<file path="src/rtl/seg7_pkg.sv">
// Shared types and the active-low hex segment table for the 7-segment capture block.
package seg7_pkg;

    localparam int unsigned SEG_W = 8;
    localparam int unsigned NIB_W = 4;

    typedef logic [SEG_W-1:0] seg_word_t;

    typedef struct packed {
        logic             valid;
        logic [NIB_W-1:0] nib;
    } hex_dec_t;

    // Active-low a..g patterns, entry i displays hex digit i.
    localparam logic [15:0][6:0] SEG_PAT = {
        7'h0E, 7'h06, 7'h21, 7'h46, 7'h03, 7'h08, 7'h10, 7'h00,
        7'h78, 7'h02, 7'h12, 7'h19, 7'h30, 7'h24, 7'h79, 7'h40
    };

endpackage

</file>
<file path="src/rtl/module_seg7_to_hex.sv">
// Combinational inverse of the hex segment table: 7 active-low segments to {valid, nibble}.
module module_seg7_to_hex
    import seg7_pkg::*;
(
    input  logic [6:0]       seg,
    output logic             valid_c,
    output logic [NIB_W-1:0] nib_c
);

    hex_dec_t dec;

    always_comb begin
        dec = '0;
        for (int i = 0; i < 16; i++) begin
            if (seg == SEG_PAT[i]) begin
                dec.valid = 1'b1;
                dec.nib   = NIB_W'(i);
            end
        end
    end

    assign valid_c = dec.valid;
    assign nib_c   = dec.nib;

endmodule

</file>
<file path="src/rtl/module_seg7_capture.sv">
// Recovers the 16-bit hex value and decimal points from a multiplexed active-low 7-segment bus.
// Optional saturating error counter enabled by defining SEG7_CAP_ERRCNT_EN.
module module_seg7_capture
    import seg7_pkg::*;
#(
    parameter int unsigned STABLE_CNT = 4,
    parameter int unsigned N_DIG      = 4
) (
    input  logic                   clk,
    input  logic                   rst,
    input  logic [7:0]             seg,
    input  logic [N_DIG-1:0]       an,
    output logic [NIB_W*N_DIG-1:0] value,
    output logic [N_DIG-1:0]       dp_o,
    output logic                   frame_valid,
    output logic                   err,
    output logic [7:0]             err_cnt
);

    localparam int unsigned CNT_W = 8;

    seg_word_t                     seg_m, s_seg, prev_seg;
    logic [N_DIG-1:0]              an_m, s_an, prev_an;
    logic [CNT_W-1:0]              cnt;
    logic                          held;
    logic [N_DIG-1:0]              seen, stage_dp;
    logic [N_DIG-1:0][NIB_W-1:0]   stage_nib;

    logic                          legal_c, same_c, accept_c, done_c;
    logic                          dec_valid_c;
    logic [NIB_W-1:0]              dec_nib_c;
    logic [N_DIG-1:0]              seen_nx_c, dp_nx_c;
    logic [N_DIG-1:0][NIB_W-1:0]   nib_nx_c;

    // Two-flop synchronizers plus the previous-sample copy used for stability checks.
    always_ff @(posedge clk or posedge rst) begin
        if (rst) begin
            seg_m    <= 8'hFF;
            s_seg    <= 8'hFF;
            prev_seg <= 8'hFF;
            an_m     <= '1;
            s_an     <= '1;
            prev_an  <= '1;
        end else begin
            seg_m    <= seg;
            s_seg    <= seg_m;
            prev_seg <= s_seg;
            an_m     <= an;
            s_an     <= an_m;
            prev_an  <= s_an;
        end
    end

    module_seg7_to_hex u_to_hex (
        .seg     (s_seg[6:0]),
        .valid_c (dec_valid_c),
        .nib_c   (dec_nib_c)
    );

    assign legal_c  = $onehot(~s_an);
    assign same_c   = (s_an == prev_an) && (s_seg == prev_seg);
    // Accept on the edge where the counter would reach STABLE_CNT.
    assign accept_c = legal_c && same_c && !held && (cnt == CNT_W'(STABLE_CNT - 1));

    always_comb begin
        seen_nx_c = seen;
        nib_nx_c  = stage_nib;
        dp_nx_c   = stage_dp;
        if (accept_c && dec_valid_c) begin
            for (int i = 0; i < int'(N_DIG); i++) begin
                if (!s_an[i]) begin
                    seen_nx_c[i] = 1'b1;
                    nib_nx_c[i]  = dec_nib_c;
                    dp_nx_c[i]   = ~s_seg[7];
                end
            end
        end
    end

    assign done_c = &seen_nx_c;

    // Dwell counter and once-per-dwell accepted flag.
    always_ff @(posedge clk or posedge rst) begin
        if (rst) begin
            cnt  <= '0;
            held <= 1'b0;
        end else if (!legal_c) begin
            cnt  <= '0;
            held <= 1'b0;
        end else if (same_c) begin
            if (cnt < CNT_W'(STABLE_CNT)) cnt <= cnt + CNT_W'(1);
            held <= held | accept_c;
        end else begin
            cnt  <= CNT_W'(1);
            held <= 1'b0;
        end
    end

    // Staging, frame completion and registered outputs.
    always_ff @(posedge clk or posedge rst) begin
        if (rst) begin
            seen        <= '0;
            stage_nib   <= '0;
            stage_dp    <= '0;
            value       <= '0;
            dp_o        <= '0;
            frame_valid <= 1'b0;
            err         <= 1'b0;
        end else begin
            stage_nib   <= nib_nx_c;
            stage_dp    <= dp_nx_c;
            seen        <= done_c ? '0 : seen_nx_c;
            frame_valid <= done_c;
            err         <= accept_c && !dec_valid_c;
            if (done_c) begin
                value <= nib_nx_c;
                dp_o  <= dp_nx_c;
            end
        end
    end

`ifdef SEG7_CAP_ERRCNT_EN
    always_ff @(posedge clk or posedge rst) begin
        if (rst) begin
            err_cnt <= 8'h00;
        end else if (accept_c && !dec_valid_c && (err_cnt != 8'hFF)) begin
            err_cnt <= err_cnt + 8'h01;
        end
    end
`else
    assign err_cnt = 8'h00;
`endif

endmodule

</file>
<file path="config.mk">
export PLATFORM = ihp-sg13g2
export DESIGN_NAME = module_seg7_capture
export DESIGN_NICKNAME = d
export VERILOG_FILES = /design/src/rtl/seg7_pkg.sv /design/src/rtl/module_seg7_to_hex.sv /design/src/rtl/module_seg7_capture.sv
export SDC_FILE = /design/constraint.sdc
export NUM_CORES = 1
export LEC_CHECK = 0
export ABC_AREA = 0
export BUFFER_PORTS_ARGS = -buffer_cell sg13g2_buf_4
export CAP_MARGIN = 20
export CELL_PAD_IN_SITES_DETAIL_PLACEMENT = 1
export CELL_PAD_IN_SITES_GLOBAL_PLACEMENT = 1
export CORE_ASPECT_RATIO = 1.1
export CORE_MARGIN = 22
export CORE_UTILIZATION = 44
export CTS_CLUSTER_SIZE = 6
export DETAILED_ROUTE_END_ITERATION = 10
export PLACE_DENSITY = 0.85
export SLEW_MARGIN = 20
export SYNTH_ARGS = -nofsm -noshare
export SYNTH_HDL_FRONTEND = slang
export SYNTH_SLANG_ARGS = --single-unit
</file>
<file path="constraint.sdc">
create_clock -name clk -period 1.9 [get_ports clk]
set_input_delay 0.19 -clock clk [delete_from_list [all_inputs] [get_ports clk]]
set_output_delay 0.19 -clock clk [all_outputs]
set_load 0.02 [all_outputs]
</file>
[Yosys cells after proc, flatten, opt, wreduce, memory -nomap -nowiden]
Index checks and enable logic that the tools add are counted.
Storage, ports and cells
  bits in registers: 91
  bits in latches: 0
  memory bits (writable): 0
  memory bits (read-only): 0
  bits of input ports: 14
  output and inout port bits: 30
  logic and storage cells: 93
  memories kept: 0
Operators by class
  $add $sub $neg: 4
  multiply operators: 0
  div/mod/pow operators: 0
  order comparisons: 1
  equal/unequal tests: 20
  shifts and indexed selects: 0
  mux-type cells: 37
  bitwise operators: 3
  reductions and logical operators: 10
Operators with widths (number)
  2-to-1 mux 5 bit: 16
  == test 7 bit (second input constant): 4
  2-to-1 mux 4 bit: 7
  2-to-1 mux 8 bit: 3
  == test 7 x 5 -> 1 bit (second input constant): 3
  == test 7 x 6 -> 1 bit (second input constant): 3
  2-to-1 mux 16 bit: 1
  == test 7 x 2 -> 1 bit (second input constant): 2
  == test 7 x 4 -> 1 bit (second input constant): 2
  2-to-1 mux 1 bit: 10
  adder 8 x 1 -> 8 bit (second input constant): 1
  == test 8 x 2 -> 1 bit (second input constant): 1
  == test 8 bit: 1
  less-than comparator 8 x 3 -> 1 bit (second input constant): 1
  == test 7 x 3 -> 1 bit (second input constant): 1
  logical NOT 7 bit: 1
  logical AND 1 bit: 6
  adder 1 x 1 -> 2 bit: 2
  == test 4 bit: 1
  NOT 4 bit: 1
  AND reduction 4 bit: 1
  adder 2 x 2 -> 3 bit: 1
  == test 3 x 1 -> 1 bit (second input constant): 1
  != test 3 x 2 -> 1 bit (second input constant): 1
  other kinds (3): 4

[Longest topological paths before layout]
Gate-level depths: netlist of run 1.
  depth in word-level cells: 21
  gate-level depth with buffers: 10

[Cells and area by module]
Synthesis of run 1 repeated with hierarchy kept, for this count alone.
Second synthesis, totals
  cells, all modules: 308
  area, all modules: 6956.2 sq um
By module, submodules not included
  module_seg7_capture: times used 1, cells each 249, area each 6368.5 sq um, sequential area each 4458.0 sq um
  module_seg7_to_hex: times used 1, cells each 59, area each 587.6 sq um, sequential area each 0.0 sq um

[Worst setup path before layout of run 1]
No wires, ideal clock.
  kind: reg2reg
  from: reg s_seg[2]
  to: reg value[0]
  arrival time: 1628 ps
  required time: 1778 ps
  slack: 150 ps
  stages on the path, launching flop included: 11
  buffers on the path: 3
  cell sequence: dfrbpq_1 buf_4 xor2_1 nor4_1 nand3_1 buf_2 nor3_1 a21oi_1 nor4_2 buf_8 mux2_1
On the way
  word-level cells in the longest chain between the ends: 20
  elaborated cells on any way between the ends: 42
  classes of those cells: 16 x eq/ne; 19 x mux; 7 x reduce/logical
Ends and longest elaborated chain
  from (decl): line module_seg7_capture.sv:22  | seg_word_t seg_m, s_seg, prev_seg;
  from (signal assigned): line module_seg7_capture.sv:46  | s_seg <= seg_m;
  == test 7 bit: line module_seg7_to_hex.sv:15  | if (seg == SEG_PAT[i]) begin
  2-to-1 mux 5 bit (16 in a row): line module_seg7_to_hex.sv:15
  logical AND 1 bit: line module_seg7_capture.sv:69  | if (accept_c && dec_valid_c) begin
  2-to-1 mux 4 bit: line module_seg7_capture.sv:69
  AND reduction 4 bit: line module_seg7_capture.sv:80  | assign done_c = &seen_nx_c;
  to (signal assigned): line module_seg7_capture.sv:116  | value <= nib_nx_c;
  to (decl): line module_seg7_capture.sv:13  | output logic [NIB_W*N_DIG-1:0] value,
Parallel ways exist; a longest one is shown, timed or not.
A chain may end at the register's enable or synchronous reset.

[Final worst setup path of run 1]
  from: reg s_seg[0]
  to: reg value[5]
Same word-level chain as after synthesis.

==> flow_summary.ini, run 1 <==
[power]
peakVddDrop_mv = 6.28
power_density_nw_per_um2 = 470
p_total_uw = 3870
power_leakage_uw = 0.467

[finish]
drive_above_1_share = 0.221
syn2layout_area_growth_pct = 19.5
multi_input_area_sq_um = 2060
final_core_util = 0.537
fillers = 907
area.sequential_sq_um = 4470
fin_nets = 404
antenna_cells = 0

[synthesis]
syn_avg_cell_area_sq_um = 23.1
ys_types = 33
ys_ff_latch = 91
synth_area_leaders = dfrbpq_1 (65%), mux2_1 (11%), xor2_1 (3.0%)
synth_cells = 298
ys_seq_area_frac = 0.648
synth_warnings = 1
synth_top_area_frac = 0.648
synth_area_leader_cell = dfrbpq_1
syn-cell-area_sq_um = 6880

[grt]
grt_use_total = 0.0542
grt_max_degree = 17
grt_pass1_vias = 2626
grt-ovfl-total = 0
grt_pass1_wl_microns = 17500
antenna_found_initial = 0

[timing]
finalMaxSlewViolations = 0
timing.final.crit_share = 0.950
relSlewSlack = 0.841
holdWs_ns = 0.122
hold_viol = 0
drv_fanout = 1
worstMarginPinSlew_ns = 0.398
fmax_mhz = 554
setup_viol = 0
fin_crit_ns = 1.80
fin_skew_ns = 0.00334

[route]
vias = 2399
postRouteAntennaNets = 0
drt_iter0_drc = 140
routedWlPerCell_microns = 28.0
avgViaCountPerCell = 6.10
route.metal3.wl_microns = 4530
wl_metal4_microns = 191
routed_wl_microns = 11000
drc_errors = 0
wirelength_metal2_microns = 6250
dr.pass1.iters = 4

[die]
top_level_ports = 44
die_x_microns = 163
fp-row-count = 34
die_y_microns = 175
dieArea_sq_um = 28600
core_area_sq_um = 15300
initial_core_util = 0.450
tapCellCount = 0

[clock_network]
clkLatencyLatePin_ns = 0.33
cts_sinks = 91
cts_tree = done
path_clk_slew_ns = 0.03
ctsRootBufferMaster = buf_4
cts_buffers = 17
htree_levels = 4
clk_path_buf_depth = 2

[outcome]
violations = fanout limit
status = finished with violations

[placed_design]
gp_congestion = 0.491
portBuffers = 35
hpwl_microns = 8030

[critical_path]
path_class = flip-flop to flip-flop
crit_fanout = 8
cp_data_required_time_ns = 2.11
cp.arrival_ns = 2.01
cp-start-kind = flip-flop
endpoint_kind = flip-flop
rr_worst_depth = 11

[hold_path]
hold_class = input port to asynchronous set/reset pin

[run]
drv_cap = 0
## power by group
group	switching (uW)	internal [uW]	total [uW]
Clock	454	642	1100
Sequential	18.3	2600	2620
Combinational	83.2	66.5	150
## stage by stage
stage	worst slack (ns)	setup TNS (ns)	area, sq um	cells
after floorplan	0.150	0	6930	305
after global placement	0.0367	0	7440	352
after detailed placement	-0.0962	-0.885	7440	352
after CTS	0.00696	0	8110	389
after global routing	-0.0723	-0.871	8220	393
final	0.0954	0	8220	393
## worst max-delay path, cell delays in order, from the launching register on
cell and delay [ns]:
dfrbpq_1 0.23, buf_2 0.14, nor4_2 0.19, a221oi_1 0.16
nand4_1 0.08, buf_4 0.11, buf_1 0.08, a21oi_2 0.07
nor4_2 0.22, buf_1 0.14, buf_8 0.09, mux2_1 0.16
## per-layer routing
layer   share of wire  vias to the layer above  track usage
Metal5        0.00073                        -            0
Metal3           0.41                       33       0.0832
Metal1              -                     1247            -
Metal2           0.57                     1115        0.140
Metal4          0.017                        4            0
## path summary, 6_finish.rpt
kind | from | to | slack, ns
max | s_seg[0] | value[5] | 0.1
min reg2reg | an_m[0] | s_an[0] | 0.19
min in group clk | an_m[0] | s_an[0] | 0.19
min | rst | seg_m[6] | 0.12
max reg2reg | s_seg[0] | value[5] | 0.1
max in group asynchronous | rst | stage_nib[11] | 1.23
## state kept, by name, summed over array words and instances, names as in the netlist
signal       flops
seg_m            8
stage_dp         4
prev_an          4
held             1
s_seg            8
value           16
err              1
frame_valid      1
cnt              8
dp_o             4
stage_nib       16
seen             4
prev_seg         8
an_m             4
s_an             4
## cell type report
| class | count | share of cell area |
|---|---|---|
| timing repair buffer | 89 | 0.132 |
| inverter | 24 | 0.0161 |
| clock buffer | 17 | 0.0477 |
| multi-input combinational | 159 | 0.250 |
| sequential | 91 | 0.543 |
| clock inverter | 5 | 0.00331 |
| tie | 8 | 0.00706 |
## cells by family after synthesis
logic type,after synthesis,synth area share
other,1,0.00105
buffers and inverters,47,0.0572
flip-flops,91,0.648
XOR/XNOR,17,0.0359
multiplexers,42,0.111
AND/OR/NAND/NOR,73,0.108
AO/OA/AOI/OAI,27,0.0393
## cells in the final DEF, fill, tap and decap left out, types with 7 or more instances in the layout
cell type      instances
nor2_1                12
dfrbpq_1              87
xor2_1                14
buf_1                 27
buf_2                  7
tielo                  8
inv_1                 28
a21oi_1                7
dlygate4sd3_1         12
buf_8                 17
mux2_1                42
buf_4                 43
o21ai_1               12
and2_1                 7
## synth_stat cells (all sizes together)
library cell / number
nor3: 11
o21ai: 12
or4: 1
nor4: 9
a221oi: 1
nand3: 6
dfrbpq: 91
nand2: 7
or3: 1
xor2: 14
nor2b: 2
a22oi: 3
and3: 1
tielo: 1
and2: 7
or2: 2
nand4: 1
buf: 23
xnor2: 3
nand2b: 7
inv: 24
a21o: 1
a21oi: 10
mux2: 42
nor2: 12
nand3b: 6
## timing repair
| item | in CTS | in global routing |
|---|---|---|
| hold endpoints to repair | 12 | 0 |
| setup buffers | 4 | 5 |
| endpoints found under the setup margin | 20 | 38 |
| hold buffers | 12 | 0 |
| resized for setup | 0 | 20 |
| pin swaps | 4 | 2 |
No activity file was read; power rests on OpenSTA's default activity.
==> run 2: changes to the inputs <==
--- a/config.mk
+++ b/config.mk
@@ -16,6 +16,7 @@
 export CTS_CLUSTER_SIZE = 6
 export DETAILED_ROUTE_END_ITERATION = 10
 export PLACE_DENSITY = 0.85
+export SETUP_SLACK_MARGIN = 0.2
 export SLEW_MARGIN = 20
 export SYNTH_ARGS = -nofsm -noshare
 export SYNTH_HDL_FRONTEND = slang
==> run 2 against run 1 <==
The run still ends with fanout limit unresolved. Via count grew 9.0%. Worst hold slack worse by 0.011 ns. Critical path depth is the same. Worst setup slack lost 0.019 ns. Highest routed layer is now Metal4. Sequential cell count is the same.
==> flow_summary.ini, run 2 (synthesis gave the netlist of run 1 again) <==
[outcome]
status = finished with violations
violations = fanout limit

[grt]
grt_use_total = 0.0576
grt-ovfl-total = 0
grt_pass1_vias = 2619
grt_pass1_wl_microns = 18000
grt_max_degree = 17
antenna_found_initial = 0

[critical_path]
cp.arrival_ns = 2.04
endpoint_kind = flip-flop
cp_data_required_time_ns = 2.12
rr_worst_depth = 11
crit_fanout = 8
rrSetupSlack_ns = 0.08
timing.rr.end = dp_o[2]
path_class = flip-flop to flip-flop
cp-start-kind = flip-flop
r2r-start = s_seg[3]

[die]
initial_core_util = 0.450
fp-row-count = 34
dieArea_sq_um = 28600
core_area_sq_um = 15300
die_y_microns = 175
tapCellCount = 0
die_x_microns = 163
top_level_ports = 44

[placed_design]
portBuffers = 35
place_ws_ns = -0.0914
gp_congestion = 0.503
hpwl_microns = 8110

[timing]
worstMarginPinSlew_ns = 0.311
fmax_mhz = 548
fin_skew_ns = 0.00837
fin_crit_ns = 1.82
setup_viol = 0
finalMaxSlewViolations = 0
rsz0062_at_grt = true
timing.final.crit_share = 0.960
holdWs_ns = 0.111
fin_ws_ns = 0.0761
drv_fanout = 1
hold_viol = 0
relSlewSlack = 0.876

[route]
routedWlPerCell_microns = 30.0
dr.pass1.iters = 4
drc_errors = 0
postRouteAntennaNets = 0
drt_iter0_drc = 132
vias = 2614
avgViaCountPerCell = 6.05
routed_wl_microns = 13000

[clock_network]
ctsRootBufferMaster = buf_4
cts_sinks = 91
cts_tree = done
cts_buffers = 17
clk_path_buf_depth = 2
path_clk_slew_ns = 0.04
htree_levels = 4
clkLatencyLatePin_ns = 0.34

[finish]
syn2layout_area_growth_pct = 26.3
top_regs = stage_nib x16, value x16
layout_common_cells = dfrbpq_1 (83), buf_1 (60), buf_4 (44)
fillers = 905
drive_above_1_share = 0.248
fin_nets = 443
final_common_cell = dfrbpq_1
antenna_cells = 0

[run]
drv_cap = 0

[hold_path]
hold_class = input port to asynchronous set/reset pin

[power]
power_density_nw_per_um2 = 451
peakVddDrop_mv = 4.08
p_total_uw = 3920
power_leakage_uw = 0.438
run 2: repair_timing:
| action | CTS | global route |
|---|---|---|
| hold buffers | 12 | 0 |
| gates resized for setup | 21 | 32 |
| endpoints found under the setup margin | 45 | 44 |
| setup buffers | 10 | 35 |
| endpoints found under the hold margin | 12 | 0 |
| pin swaps | 3 | 13 |
run 2: worst max-delay path by stage:
stage,startpoint,end
final,s_seg[3],dp_o[2]
after global routing,s_seg[2],value[4]
after CTS,cnt[3],value[3]
after detailed placement,s_seg[5],value[8]
after global placement,s_seg[5],value[4]
after floorplan,cnt[3],value[0]
run 2: power breakdown:
group / switching (uW) / total [uW] / internal, uW
sequential: 19.7 / 2620 / 2600
combinational: 95.4 / 179 / 83.3
clock: 474 / 1120 / 643
run 2: layout make-up:
| type | count | area [sq um] | area share |
|---|---|---|---|
| Clock buffer | 17 | 392 | 0.0451 |
| Inverter | 24 | 134 | 0.0154 |
| Tie cell | 8 | 58.1 | 0.00668 |
| Sequential cell | 91 | 4470 | 0.515 |
| Multi-Input combinational cell | 159 | 2100 | 0.242 |
| Timing Repair Buffer | 128 | 1500 | 0.173 |
| Clock inverter | 5 | 27.2 | 0.00313 |
run 2: routing by layer:
layer | wire length, microns | vias up | global-route usage
Metal5 | 0 | - | 0
Metal4 | 648 | 0 | 0.000633
Metal3 | 5190 | 77 | 0.0881
Metal2 | 7110 | 1211 | 0.148
Metal1 | - | 1326 | -
run 2: critical path, stage by stage, from the launching register on:
cell,delay (ns)
dfrbpq_2,0.22
buf_2,0.09
nand2_2,0.07
nor4_2,0.19
a221oi_1,0.16
nand4_1,0.13
buf_4,0.15
a21oi_2,0.09
nor4_2,0.16
buf_2,0.16
buf_8,0.11
mux2_1,0.16
run 2: through the flow:
step           area (sq um)  TNS [ns]   util  cells
2_1_floorplan          6940         0      -    305
3_3_place_gp           7450         0  0.487    353
3_5_place_dp           7450     -1.60  0.487    353
4_1_cts                8230         0  0.538    397
5_1_grt                8690    -0.200  0.568    432
6_report               8690         0  0.568    432
==> run 3: changes to the inputs <==
--- a/config.mk
+++ b/config.mk
@@ -15,8 +15,9 @@
 export CORE_UTILIZATION = 44
 export CTS_CLUSTER_SIZE = 6
 export DETAILED_ROUTE_END_ITERATION = 10
+export GPL_ROUTABILITY_DRIVEN = 0
 export PLACE_DENSITY = 0.85
-export SETUP_SLACK_MARGIN = 0.2
+export SETUP_SLACK_MARGIN = 0.3
 export SLEW_MARGIN = 20
 export SYNTH_ARGS = -nofsm -noshare
 export SYNTH_HDL_FRONTEND = slang
==> run 3 against run 2 <==
The run still ends with fanout limit unresolved. Clock power is essentially flat. Power shrank 0.73%. Design area shrank 0.46%. Count of clock-buffer cells in the layout is the same. Critical path depth grew 1. Critical path type unchanged. Via count shrank 4.5%. Worst hold slack lost 0.0083 ns. First-iteration DRC count shrank 17%. Non-clock buffer count shrank 5. Global-route usage is essentially flat.
==> flow_summary.ini, run 3 (synthesis gave the netlist of run 1 again) <==
[outcome]
status = finished with violations
violations = fanout limit

[finish]
antenna_cells = 0
area.sequential_sq_um = 4470
fin_cells = 427
fin_nets = 438
layout_common_cells = dfrbpq_1 (83), buf_1 (48), buf_4 (45)
final_core_util = 0.566
drive_above_1_share = 0.265
multi_input_area_sq_um = 2110
final_common_cell = dfrbpq_1
top_regs = stage_nib x16, value x16
fillers = 893
syn2layout_area_growth_pct = 25.7

[timing]
hold_viol = 0
holdWs_ns = 0.103
worstMarginPinSlew_ns = 0.306
rsz0062_at_grt = true
fin_skew_ns = 0.00332
fin_ws_ns = 0.201
drv_fanout = 1
setup_viol = 0
relSlewSlack = 0.878
timing.final.crit_share = 0.894
fmax_mhz = 588
finalMaxSlewViolations = 0
fin_crit_ns = 1.70

[clock_network]
ctsRootBufferMaster = buf_4
clk_path_buf_depth = 2
path_clk_slew_ns = 0.03
cts_sinks = 91
cts_buffers = 17
htree_levels = 4
cts_tree = done
clkLatencyLatePin_ns = 0.34

[grt]
grt_pass1_vias = 2698
antenna_found_initial = 0
grt_pass1_wl_microns = 18300
grt_use_total = 0.0578
grt-ovfl-total = 0
grt_max_degree = 17

[route]
vias = 2496
avgViaCountPerCell = 5.85
drt_iter0_drc = 109
routedWlPerCell_microns = 27.5
postRouteAntennaNets = 0
drc_errors = 0
routed_wl_microns = 11700
dr.pass1.iters = 4

[critical_path]
cp.arrival_ns = 1.92
crit_buf_inv = 5
cp_data_required_time_ns = 2.12
endpoint_kind = flip-flop
path_cells = buf_2 -> nand2_2 -> nor4_2 -> a221oi_1 -> nand4_1 -> buf_4 -> a21oi_2 -> buf_1 -> nor4_2 -> buf_4 -> buf_8 -> mux2_1
crit_family = buffers and inverters
crit_fanout = 6
max_stage_delay_ns = 0.22
slowest_stage = dfrbpq_2
cp-start-kind = flip-flop
path_class = flip-flop to flip-flop
path_depth = 12
rr_worst_depth = 12

[power]
p_int_uw = 3330
p_total_uw = 3890
power_density_nw_per_um2 = 450
combPwrFrac = 0.044
pwr-share-clk = 0.282
power_leakage_uw = 0.442
pwr-share-seq = 0.674
peakVddDrop_mv = 4.57
p_sw_frac = 0.145
p_sw_uw = 565

[die]
initial_core_util = 0.450
fp-row-count = 34
die_x_microns = 163
core_area_sq_um = 15300
tapCellCount = 0
die_y_microns = 175
top_level_ports = 44
dieArea_sq_um = 28600

[placed_design]
portBuffers = 35
place_ws_ns = -0.0248
hpwl_microns = 7960
dp.cells = 350

[run]
drv_cap = 0

[hold_path]
hold_class = input port to asynchronous set/reset pin
==> run 3: cell types whose count changed in the layout (fill, tap and decap cells not counted), moves of 2 or more <==
cell    previous run  this run
nor2_2             4         2
nor4_2             5         7
nor4_1             4         2
buf_2              4        12
buf_8             25        23
buf_1             60        48
nor2_1             8        10
==> run 3: power by group through the flow <==
stage                     Clock [uW]  Combinational [uW]  Sequential, uW
after detailed placement           0                 128            2640
after global routing            1200                 186            2630
after floorplan                    0                93.3            2640
final                           1100                 170            2620
after global placement             0                 124            2640
after CTS                       1120                 156            2620
==> run 3: layer usage <==
metal	track usage	wire (microns)
Metal4	0.00158	349
Metal3	0.0818	4620
Metal5	0	0
Metal2	0.156	6760
==> run 3: final timing paths <==
path	from	to	slack, ns
min in group clk	seg_m[1]	s_seg[1]	0.19
worst min register to register	seg_m[1]	s_seg[1]	0.19
worst min-delay path	rst	cnt[1]	0.10
worst max-delay path	s_seg[3]	value[12]	0.20
worst max register to register	s_seg[3]	value[12]	0.20
max in group asynchronous	rst	stage_nib[1]	1.19
==> run 3: through the flow <==
stage,setup TNS [ns],cell area (sq um)
finish,0,8650
global route,0,8650
CTS,0,8470
detailed placement,-0.107,7480
global placement,0,7480
floorplan,0,6950
==> run 3: area by class of cell <==
cell class	instances	share of cell area
repair buffers	123	0.168
clock buffers	17	0.0453
inverters	24	0.0155
tie cells	8	0.00671
multi-input cells	159	0.244
clock inverters	5	0.00315
flip-flops and latches	91	0.517
==> run 3: worst register-to-register path, delay by kind of cell (launching register included) <==
kind	cells	stage delay (ns)
AOI/OAI and AO/OA	2	0.15
DFF	1	0.22
and+or+nand+nor	4	0.50
muxes	1	0.16
buffers and inverters	5	0.54
==> run 3: timing repair <==
action	CTS	global route
hold buffers	12	0
pin swaps	17	13
gates resized for setup	24	17
setup endpoints to repair	45	45
hold endpoints to repair	12	0
setup buffers	32	11
